File: src/rtl/five_arb.sv
// Two-requester round-robin arbiter that sequences one operation on a shared "five" unit.
// Latency: grant on the first rising edge that samples req!=0 in IDLE; done arrives
// max(len,1) drive cycles plus 1..TMO wait cycles later.
// Backpressure: requests are held off (not queued) while an operation is in flight;
// the shared unit stalls completion by holding status non-zero, bounded by TMO cycles.
//
// Ports:
//   clk            clock, all state changes on the rising edge
//   reset          asynchronous active-high reset
//   req[1:0]       per-requester request, bit i = requester i
//   code0/code1    value each requester wants driven on sig
//   len0/len1      drive length in cycles (0 behaves as 1)
//   status[1:0]    shared unit status, 2'b00 = idle
//   sig[1:0]       value driven into the shared unit (non-zero only while driving)
//   gnt[1:0]       one-hot grant, held from DRIVE entry through the last WAIT cycle
//   busy           high whenever the FSM is not in IDLE
//   done           one-cycle completion pulse
//   done_id        index of the requester whose operation just finished
//   tmo_err        qualifies done: the operation ended by timeout
module five_arb #(
   parameter int unsigned TMO = 15
) (
   input  logic       clk,
   input  logic       reset,
   input  logic [1:0] req,
   input  logic [1:0] code0,
   input  logic [1:0] code1,
   input  logic [3:0] len0,
   input  logic [3:0] len1,
   input  logic [1:0] status,
   output logic [1:0] sig,
   output logic [1:0] gnt,
   output logic       busy,
   output logic       done,
   output logic       done_id,
   output logic       tmo_err
);

   typedef enum logic [1:0] {
      S_IDLE  = 2'd0,
      S_DRIVE = 2'd1,
      S_WAIT  = 2'd2,
      S_DONE  = 2'd3
   } state_t;

   // The timeout counter starts at 0 on WAIT entry, so the last permitted WAIT
   // cycle is the one where it reads TMO-1.
   localparam logic [7:0] TMO_LAST = 8'(TMO - 1);

   state_t     state_q, state_d;
   logic       win_q,   win_d;    // requester owning the current operation
   logic       ptr_q,   ptr_d;    // last winner, drives round-robin tie break
   logic [1:0] code_q,  code_d;
   logic [3:0] dcnt_q,  dcnt_d;   // remaining drive cycles, including the current one
   logic [7:0] tcnt_q,  tcnt_d;   // WAIT cycles already spent
   logic       tmo_q,   tmo_d;

   // Arbitration: on a tie the requester that did not win last time goes first;
   // a lone requester wins whatever the pointer says.
   logic       win_sel;
   logic [1:0] code_sel;
   logic [3:0] len_sel;

   always_comb begin
      win_sel = 1'b0;
      if (req == 2'b11) begin
         win_sel = ~ptr_q;
      end else begin
         win_sel = req[1];
      end
      code_sel = win_sel ? code1 : code0;
      len_sel  = win_sel ? len1  : len0;
   end

   always_ff @(posedge clk or posedge reset) begin
      if (reset) begin
         state_q <= S_IDLE;
         win_q   <= 1'b0;
         ptr_q   <= 1'b1;
         code_q  <= 2'b00;
         dcnt_q  <= 4'd0;
         tcnt_q  <= 8'd0;
         tmo_q   <= 1'b0;
      end else begin
         state_q <= state_d;
         win_q   <= win_d;
         ptr_q   <= ptr_d;
         code_q  <= code_d;
         dcnt_q  <= dcnt_d;
         tcnt_q  <= tcnt_d;
         tmo_q   <= tmo_d;
      end
   end

   always_comb begin
      state_d = state_q;
      win_d   = win_q;
      ptr_d   = ptr_q;
      code_d  = code_q;
      dcnt_d  = dcnt_q;
      tcnt_d  = tcnt_q;
      tmo_d   = tmo_q;

      unique case (state_q)
         S_IDLE: begin
            if (req != 2'b00) begin
               state_d = S_DRIVE;
               win_d   = win_sel;
               ptr_d   = win_sel;
               code_d  = code_sel;
               dcnt_d  = (len_sel == 4'd0) ? 4'd1 : len_sel;
               tmo_d   = 1'b0;
            end
         end
         S_DRIVE: begin
            if (dcnt_q == 4'd1) begin
               state_d = S_WAIT;
               tcnt_d  = 8'd0;
            end else begin
               dcnt_d  = dcnt_q - 4'd1;
            end
         end
         S_WAIT: begin
            // An idle status wins over the timeout when both occur on one edge.
            if (status == 2'b00) begin
               state_d = S_DONE;
               tmo_d   = 1'b0;
            end else if (tcnt_q == TMO_LAST) begin
               state_d = S_DONE;
               tmo_d   = 1'b1;
            end else begin
               tcnt_d  = tcnt_q + 8'd1;
            end
         end
         S_DONE: begin
            state_d = S_IDLE;
         end
         default: begin
            state_d = S_IDLE;
         end
      endcase
   end

   // Outputs decode only registered state, so reset clears them without a clock.
   always_comb begin
      sig     = (state_q == S_DRIVE) ? code_q : 2'b00;
      gnt     = 2'b00;
      if ((state_q == S_DRIVE) || (state_q == S_WAIT)) begin
         gnt = win_q ? 2'b10 : 2'b01;
      end
      busy    = (state_q != S_IDLE);
      done    = (state_q == S_DONE);
      done_id = (state_q == S_DONE) & win_q;
      tmo_err = (state_q == S_DONE) & tmo_q;
   end

   a_gnt_onehot: assert property (@(posedge clk) disable iff (reset) $onehot0(gnt));
   a_sig_quiet:  assert property (@(posedge clk) disable iff (reset)
                                  (state_q != S_DRIVE) |-> (sig == 2'b00));

endmodule

File: config.mk
export PLATFORM = asap7
export DESIGN_NAME = five_arb
export DESIGN_NICKNAME = d
export VERILOG_FILES = /design/src/rtl/five_arb.sv
export SDC_FILE = /design/constraint.sdc
export NUM_CORES = 1
export LEC_CHECK = 0
export BUFFER_PORTS_ARGS = -buffer_cell BUFx4_ASAP7_75t_R
export CAP_MARGIN = 5
export CORE_MARGIN = 1
export CORE_UTILIZATION = 45
export CORNER = BC
export CTS_CLUSTER_SIZE = 20
export DETAILED_ROUTE_END_ITERATION = 8
export PLACE_DENSITY = 0.79
export SETUP_SLACK_MARGIN = 2.0
export SYNTH_ARGS = -nofsm -noshare
export SYNTH_HDL_FRONTEND = slang
export SYNTH_SLANG_ARGS = --single-unit
File: constraint.sdc
# times in ps, capacitances in fF
create_clock -name clk -period 210 [get_ports clk]
set_input_delay 42 -clock clk [delete_from_list [all_inputs] [get_ports clk]]
set_output_delay 42 -clock clk [all_outputs]
set_load 2 [all_outputs]
Word-level counts from Yosys, hierarchy flattened
Cells that the tools add are included.

Register bits after elaboration: 19. Input port bits: 18.

Add/subtract/negate cells: 2. Equality and inequality tests: 12. Mux-type cells: 23. Bitwise operators: 3. Reduce and logical (&&, ||, !) cells: 14.

Operators with widths (number): 8-bit 2-to-1 mux (3); 2-bit 2-to-1 mux (8); 4-bit 2-to-1 mux (4); 8-bit one-hot mux with 2 select lines (1); 2-bit inequality test (second input constant) (5); 2-bit nonzero test (5); 3-bit AND reduction (3); 8-bit by 1-bit adder with 8-bit output (second input constant) (1); 8-bit by 4-bit == test with 1-bit output (second input constant) (1); 2-bit one-hot mux with 4 select lines (1); 4-bit one-hot mux with 2 select lines (1); 2-bit == test (second input constant) (3); 4-bit by 1-bit == test with 1-bit output (second input constant) (1); 2-bit logical NOT (2); 4-bit logical NOT (1); 1-bit 2-to-1 mux (4); 4-bit AND reduction (1); 4-bit by 1-bit subtractor with 4-bit output (second input constant) (1); 3-bit inequality test (second input constant) (1); 1-bit bitwise AND (2); 2-bit by 1-bit == test with 1-bit output (second input constant) (1); 1-bit one-hot mux with 2 select lines (1); 2-bit AND reduction (1); 1-bit logical OR (1); 1-bit inverter (1).

Longest topological paths before layout
Gate-level depths: netlist of run 1.

Depth in word-level cells: 7. Depth in mapped cells: 7. Mapped depth without buffers: 5.

Least setup slack after synthesis of run 1
Ideal clock, no wire load.

Path type: flip-flop to flip-flop. From: register state_q[0]. To: register tcnt_q[1]. Setup time: 14.6 ps. Arrival: 164.7 ps. Data required time: 195.4 ps. Path slack: 30.6 ps. Cell stages (with the launch flop): 7. Path buffers: 1. Clock period less this slack: 179.4 ps. Path through: DFFASRHQNx1 > INVx1 > NAND2x1 > OR2x2 > BUFx6f > AO32x1 > AO21x2.

Word-level cells in the longest chain between the ends: 3.

Ends and longest elaborated chain: start: declaration (RTL line 50) `state_t state_q, state_d;`; start signal: assignment (RTL line 85) `state_q <= state_d;`; 2-bit == test / 2-bit by 1-bit == test with 1-bit output (equally long branches) (RTL line 104) `unique case (state_q)`; 2-bit inequality test (no source line) / 2-bit nonzero test (equally long branches); 4-bit AND reduction (no source line); end signal: assignment (RTL line 90) `tcnt_q <= tcnt_d;`; end: declaration (RTL line 55) `logic [7:0] tcnt_q, tcnt_d;`.

Several ways; a longest one is shown, not always the timed one. A chain may end at the register's enable or synchronous reset.

Worst setup path after layout of run 1
From: register state_q[0]. To: output port tmo_err.

Word-level cells in the longest chain between the ends: 2.

Ends and longest elaborated chain: 2-bit == test (RTL line 154) `tmo_err = (state_q == S_DONE) & tmo_q;`; 1-bit bitwise AND (RTL line 154); end: declaration (RTL line 36) `output logic tmo_err`.

No other way between the ends.

==> metrics.cfg, run 1 <==
[die]
rows = 23
die_y_um = 8.35
core_area_um2 = 39.2
dieArea_um2 = 69.8
start_util_pct = 46.3
die_w_um = 8.35
ios = 26

[critical_path]
crit_required_ps = 168
critPathKind = register to primary output
crit_chain = BUFx3, BUFx6f, OR3x1, INVx1, BUFx4f
reg2reg_depth = 7
cp_max_fo = 4
cp-end-kind = primary output
r2r-end = tcnt_q[4]$_DFFE_PP0P_
cp_data_arrival_time_ps = 166
r2r-start = state_q[1]$_DFFE_PP0P_
rrSetupSlack_ps = 17
cpPeakStageDelay_ps = 55
endpoint = tmo_err
slowest_stage = DFFASRHQNx1
crit_start = state_q[0]$_DFFE_PP0P_
start_kind = register

[place]
dp_hpwl_um = 293
post-place-ws_ps = 22.9
routabilityCongestion = 0.503
numPortBuffers = 25

[synth]
avgSynthCellArea_um2 = 0.132
synth_top_cell_area_share_pct = 39.6
ys.warnings.count = 1
synth_seq_area_share_pct = 39.6
synth.cell_area_um2 = 18.2
ys_seq_elements = 19
synth_area_leaders = DFFASRHQNx1 (40%), OAI21x1 (6.4%), OR3x1 (5.8%), INVx1 (5.3%), OA21x2 (4.5%)
netlist_instances = 138
synth_cell_type_count = 24
yosysTopAreaCell = DFFASRHQNx1

[run]
maxCapViolations = 0

[finish]
fin_util_pct = 61.6
nNetsFinal = 213
syn_to_final_growth_pct = 33.0
diodes = 0
ff_latch_area_um2 = 7.20
fillers = 202
drive_gt1_share_pct = 35.1
multi_input_area_um2 = 9.27

[clock_tree]
cts_hold_buffers = 0
path_clk_slew_ps = 25
clkLatencyLatePin_ps = 35
cts.sinks = 19
h-tree-depth = 1
clock_path_buffers = 2
cts_tree = built
numCtsBuffers = 3
cts-root-buf = BUFx2

[drt]
wl_m2_um = 124
post_drt_wl_per_cell_um = 1.51
post-route-drc-count = 0
wl_m4_um = 28
postRouteAntennaNets = 0
drt_iter0_markers = 31
routed_via_density = 6.20
wirelength_um = 362
m3_length_um = 184
vias = 1489
drt_pass1_iterations = 2

[global_route]
grt_pass1_wl_um = 599
grt_use_total_pct = 6.81
grt_max_degree = 13
overflow = 0
grt_pass1_vias = 1470

[timing]
worstMarginPinSlew_ps = 78.6
finalSetupViolCount = 0
finalHoldViolCount = 0
slew_headroom_pct = 75.4
rsz0062_at_grt = yes
finalCriticalPeriod_ps = 208
whs_ps = 24.4
fin_skew_ps = 2.62
fmax_mhz = 4810
slew_viol_final = 0
period_share_pct = 98.9
layout_setup_ws_ps = 2.31

[pwr]
ir_worst_vdd_mv = 7.02
p_leak_nw = 13.0
power_density_nw_per_um2 = 32100

[status]
status = complete, no violations

[hold_path]
hold_class = input pin to async pin

[report_power, final]
group          total (mW)  internal [mW]  leakage, nW  switching (mW)
Sequential          0.230          0.184         2.09          0.0460
Clock              0.0965         0.0516        0.359          0.0449
Combinational       0.450          0.234         10.5           0.216
Total               0.776          0.469         13.0           0.307
[Yosys cell counts, drive strengths merged]
cell,instances
AND2,5
AND3,7
AO21,8
AO221,2
AO32,6
AOI21,5
AOI211,1
AOI22,2
BUF,6
DFFASRHQN,19
INV,23
NAND2,5
NOR2,3
OA21,8
OA211,4
OAI21,10
OAI22,2
OR2,4
OR3,12
OR4,5
TIEHI,1
[kinds of logic (layout without fill, tap and decap cells)]
group / count (synthesis) / count (layout) / synth area share (%)
AO/OA/AOI/OAI: 48 / 48 / 30.3
buffers and inverters: 29 / 67 / 9.71
flip-flops: 19 / 19 / 39.6
other: 1 / 19 / 0.241
AND/OR/NAND/NOR: 41 / 41 / 20.1
[sequential cells by signal, indices dropped and copies added, names as in the netlist]
register	count
code_q	2
ptr_q	1
tmo_q	1
dcnt_q	4
state_q	2
win_q	1
tcnt_q	8
[placed cells by master, fill, tap and decap left out, types with 2 or more instances in the layout]
master	netlist	final
AND3x1	7	7
BUFx4	0	23
BUFx2	2	3
OA211x2	4	4
OR4x1	5	5
OR3x1	12	12
OA21x2	8	8
BUFx3	0	13
AO32x1	6	6
BUFx6f	4	2
NAND2x1	5	5
AND2x4	0	2
AOI21x1	5	5
AO221x1	2	2
BUFx4f	0	2
TIEHIx1	1	19
AO21x1	7	7
DFFASRHQNx1	19	19
OAI22x1	2	2
INVx1	22	21
NOR2x1	3	3
AND2x2	5	3
OR2x2	4	4
AOI22x1	2	2
OAI21x1	10	10
[layer usage]
| layer | GRT usage [%] | part of all wire (%) | vias up |
|---|---|---|---|
| M1 | - | - | 578 |
| M2 | 13.6 | 34 | 805 |
| M3 | 14.3 | 51 | 81 |
| M4 | 1.88 | 7.7 | 23 |
| M5 | 3.56 | 6.4 | 2 |
| M6 | 0 | 0 | 0 |
| M7 | 0 | 0 | - |
[layout make-up]
class	count	area share, %
multi-input cells	89	38.4
flip-flops and latches	19	29.8
repair buffers	40	16.6
well taps	46	5.55
inverters	23	4.35
tie cells	19	3.44
clock buffers	4	1.87
[through the flow]
step	instance area (um^2)	power [mW]	std cells	TNS, ps
final	24.2	0.776	240	0
after global routing	24.2	0.803	240	-3.62
after CTS	24.0	0.769	239	0
after detailed placement	23.0	0.650	231	0
after global placement	23.0	0.644	231	0
after floorplan	19.0	0.566	156	0
[what timing repair did]
item,CTS,global route
endpoints found under the hold margin,0,0
pin swaps,1,0
resized for setup,4,2
endpoints found under the setup margin,5,3
gates cloned,0,0
setup buffers,4,1
[critical path, delay by kind of cell (launching register included)]
family / cells / cell delay, ps
buf+inv: 4 / 56
flops: 1 / 55
simple gates: 1 / 19
[worst min path at each step]
stage | to | slack, ps | cells past startpoint
after CTS | tcnt_q[2]$_DFFE_PP0P_ | 25 | 2
after floorplan | tcnt_q[7]$_DFFE_PP0P_ | 37 | 1
after global placement | tcnt_q[7]$_DFFE_PP0P_ | 38 | 1
final | tcnt_q[2]$_DFFE_PP0P_ | 24 | 2
after global routing | tcnt_q[2]$_DFFE_PP0P_ | 23 | 2
after detailed placement | tcnt_q[7]$_DFFE_PP0P_ | 38 | 1
Power figures use the tool's default switching activity.
==> run 2: changes to the inputs <==
--- a/config.mk
+++ b/config.mk
@@ -12,6 +12,7 @@
 export CORNER = BC
 export CTS_CLUSTER_SIZE = 20
 export DETAILED_ROUTE_END_ITERATION = 8
+export MAX_ROUTING_LAYER = M5
 export PLACE_DENSITY = 0.79
 export SETUP_SLACK_MARGIN = 2.0
 export SYNTH_ARGS = -nofsm -noshare
==> run 2 against run 1 <==
Largest cell class unchanged; count of clock-buffer cells in the layout unchanged; global-route usage up 2.2 points; via count rose by 2.8%; first-iteration DRC count grew 3.2%; critical endpoint unchanged; routed wire length increased by 1.4%.
==> metrics.cfg, run 2 (same netlist as run 1, synthesis figures left out) <==
[status]
status = complete, no violations  ; unchanged

[global_route]
grt_use_total_pct = 9.01  ; was 6.81%
grt_pass1_wl_um = 615  ; was 599 um
overflow = 0  ; unchanged
grt_pass1_vias = 1420  ; was 1470
grt_max_degree = 13  ; unchanged

[timing]
rsz0062_at_grt = yes  ; unchanged
whs_ps = 25.1  ; was 24.4 ps
period_share_pct = 99.1  ; was 98.9%
slew_viol_final = 0  ; unchanged
finalSetupViolCount = 0  ; unchanged
fin_skew_ps = 2.38  ; was 2.62 ps
layout_setup_ws_ps = 1.90  ; was 2.31 ps
worstMarginPinSlew_ps = 77.4  ; was 78.6 ps
finalCriticalPeriod_ps = 208  ; about the same
fmax_mhz = 4810  ; about the same
slew_headroom_pct = 75.8  ; was 75.4%
finalHoldViolCount = 0  ; unchanged
tns_ps = 0  ; unchanged

[clock_tree]
path_clk_slew_ps = 25  ; about the same
numCtsBuffers = 3  ; unchanged
cts_tree = built  ; unchanged
cts-root-buf = BUFx2  ; unchanged
clkLatencyLatePin_ps = 34  ; was 35 ps
h-tree-depth = 1  ; unchanged
clock_path_buffers = 2  ; unchanged
cts.sinks = 19  ; unchanged

[critical_path]
r2r-start = state_q[1]$_DFFE_PP0P_  ; unchanged
start_kind = register  ; unchanged
reg2reg_depth = 7  ; unchanged
rrSetupSlack_ps = 18  ; was 17 ps
crit_required_ps = 168  ; about the same
cp_max_fo = 4  ; unchanged
cp-end-kind = primary output  ; unchanged
critPathKind = register to primary output  ; unchanged
cp_data_arrival_time_ps = 166  ; about the same
r2r-end = tcnt_q[4]$_DFFE_PP0P_  ; unchanged

[drt]
wirelength_um = 367  ; was 362 um
wl_m4_um = 34  ; was 28 um
postRouteAntennaNets = 0  ; unchanged
drt_pass1_iterations = 3  ; was 2
vias = 1531  ; was 1489
m3_length_um = 191  ; was 184 um
routed_via_density = 6.33  ; was 6.20
drt_iter0_markers = 32  ; was 31
post_drt_wl_per_cell_um = 1.52  ; was 1.51 um
post-route-drc-count = 0  ; unchanged
wl_m2_um = 122  ; was 124 um

[die]
start_util_pct = 46.3  ; unchanged
die_y_um = 8.35  ; unchanged
rows = 23  ; unchanged
core_area_um2 = 39.2  ; unchanged
dieArea_um2 = 69.8  ; unchanged
ios = 26  ; unchanged
die_w_um = 8.35  ; unchanged

[pwr]
p_int_uw = 474  ; was 469 uW
ir_worst_vdd_mv = 7.49  ; was 7.02 mV
power.share.sequential_pct = 29.4  ; was 29.6%
power_density_nw_per_um2 = 32100  ; about the same
p_leak_nw = 13.2  ; was 13.0 nW
pwr-share-comb_pct = 58.5  ; was 57.9%
switching_share_pct = 39.4  ; was 39.5%
p_switching_uw = 308  ; was 307 uW
clockPowerShare_pct = 12.2  ; was 12.4%

[finish]
drive_gt1_share_pct = 35.7  ; was 35.1%
fillers = 182  ; was 202
nNetsFinal = 215  ; was 213
largest_reg_flops = 8  ; unchanged
multi_input_area_um2 = 9.27  ; unchanged
mostFrequentLayoutCell = BUFx4  ; unchanged
diodes = 0  ; unchanged
final_cell_area_um2 = 24.3  ; was 24.2 um^2
largest-register = tcnt_q  ; unchanged
ff_latch_area_um2 = 7.20  ; unchanged
syn_to_final_growth_pct = 34.0  ; was 33.0%
reg.largest.list = tcnt_q (8), dcnt_q (4)  ; unchanged
layout_common_cells = BUFx4 (22), INVx1 (21), DFFASRHQNx1 (19), TIEHIx1 (19), BUFx3 (15)  ; was BUFx4 (23), INVx1 (21), DFFASRHQNx1 (19), TIEHIx1 (19), BUFx3 (13)

[place]
dp_hpwl_um = 295  ; was 293 um
routabilityCongestion = 0.557  ; was 0.503
post-place-ws_ps = 22.2  ; was 22.9 ps
placement.cell_area_um2 = 23.0  ; unchanged
numPortBuffers = 25  ; unchanged

[hold_path]
hold_class = input pin to async pin  ; unchanged

[run]
maxCapViolations = 0  ; unchanged

==> run 2: cell count changes in the layout (fill, tap and decap cells not counted), sizes merged <==
cell,change
BUF,+2
==> run 2: critical path, cell delays in order (launching register included) <==
cell         delay, ps
DFFASRHQNx1         55
BUFx3               22
BUFx6f              14
OR3x1               19
INVx1                8
BUFx4f              13
==> run 2: repair_timing <==
action | CTS | global route
gates resized for setup | 4 | 3
hold buffers | 0 | 0
setup endpoints to repair | 5 | 3
setup buffers | 4 | 3
pin swaps | 1 | 0
==> run 2: per-stage QoR <==
step / util (%) / std cells / total power, mW
after floorplan: - / 156 / 0.566
after global placement: 58.6 / 231 / 0.644
after detailed placement: 58.6 / 231 / 0.650
after CTS: 61.2 / 239 / 0.769
after global routing: 62.1 / 242 / 0.807
final: 62.1 / 242 / 0.782
==> run 2: routing by layer <==
layer | part of all wire, % | vias to the layer above | GRT usage (%)
M3 | 52 | 111 | 14.7
M6 | 0 | 0 | -
M4 | 9.3 | 22 | 1.51
M5 | 5.2 | 0 | 2.99
M1 | - | 582 | -
M2 | 33 | 816 | 14.4
M7 | 0 | - | -
==> run 2: area by class of cell <==
class / instances / area share [%]
Clock buffer: 4 / 1.86
Inverter: 23 / 4.31
Multi-Input combinational cell: 89 / 38.1
Sequential cell: 19 / 29.6
Tap cell: 46 / 5.51
Tie cell: 19 / 3.41
Timing Repair Buffer: 42 / 17.2
==> run 2: worst max-delay path by stage <==
stage                      startpoint                     to  slack (ps)  cells after the start
2_1_floorplan  state_q[0]$_DFFE_PP0P_  tcnt_q[1]$_DFFE_PP0P_          31                      6
3_3_place_gp   state_q[1]$_DFFE_PP0P_  dcnt_q[1]$_DFFE_PP0P_          26                      5
3_5_place_dp   state_q[1]$_DFFE_PP0P_  dcnt_q[1]$_DFFE_PP0P_          22                      5
4_1_cts        state_q[0]$_DFFE_PP0P_                tmo_err           1                      5
5_1_grt        state_q[0]$_DFFE_PP0P_                tmo_err          -5                      5
6_report       state_q[0]$_DFFE_PP0P_                tmo_err           2                      5
==> run 2: power groups by stage <==
stage	Sequential [mW]	Clock (mW)	Combinational, mW
after floorplan	0.230	0	0.336
after global placement	0.234	0	0.410
after detailed placement	0.236	0	0.414
after CTS	0.230	0.0971	0.442
after global routing	0.233	0.0996	0.474
final	0.230	0.0950	0.457
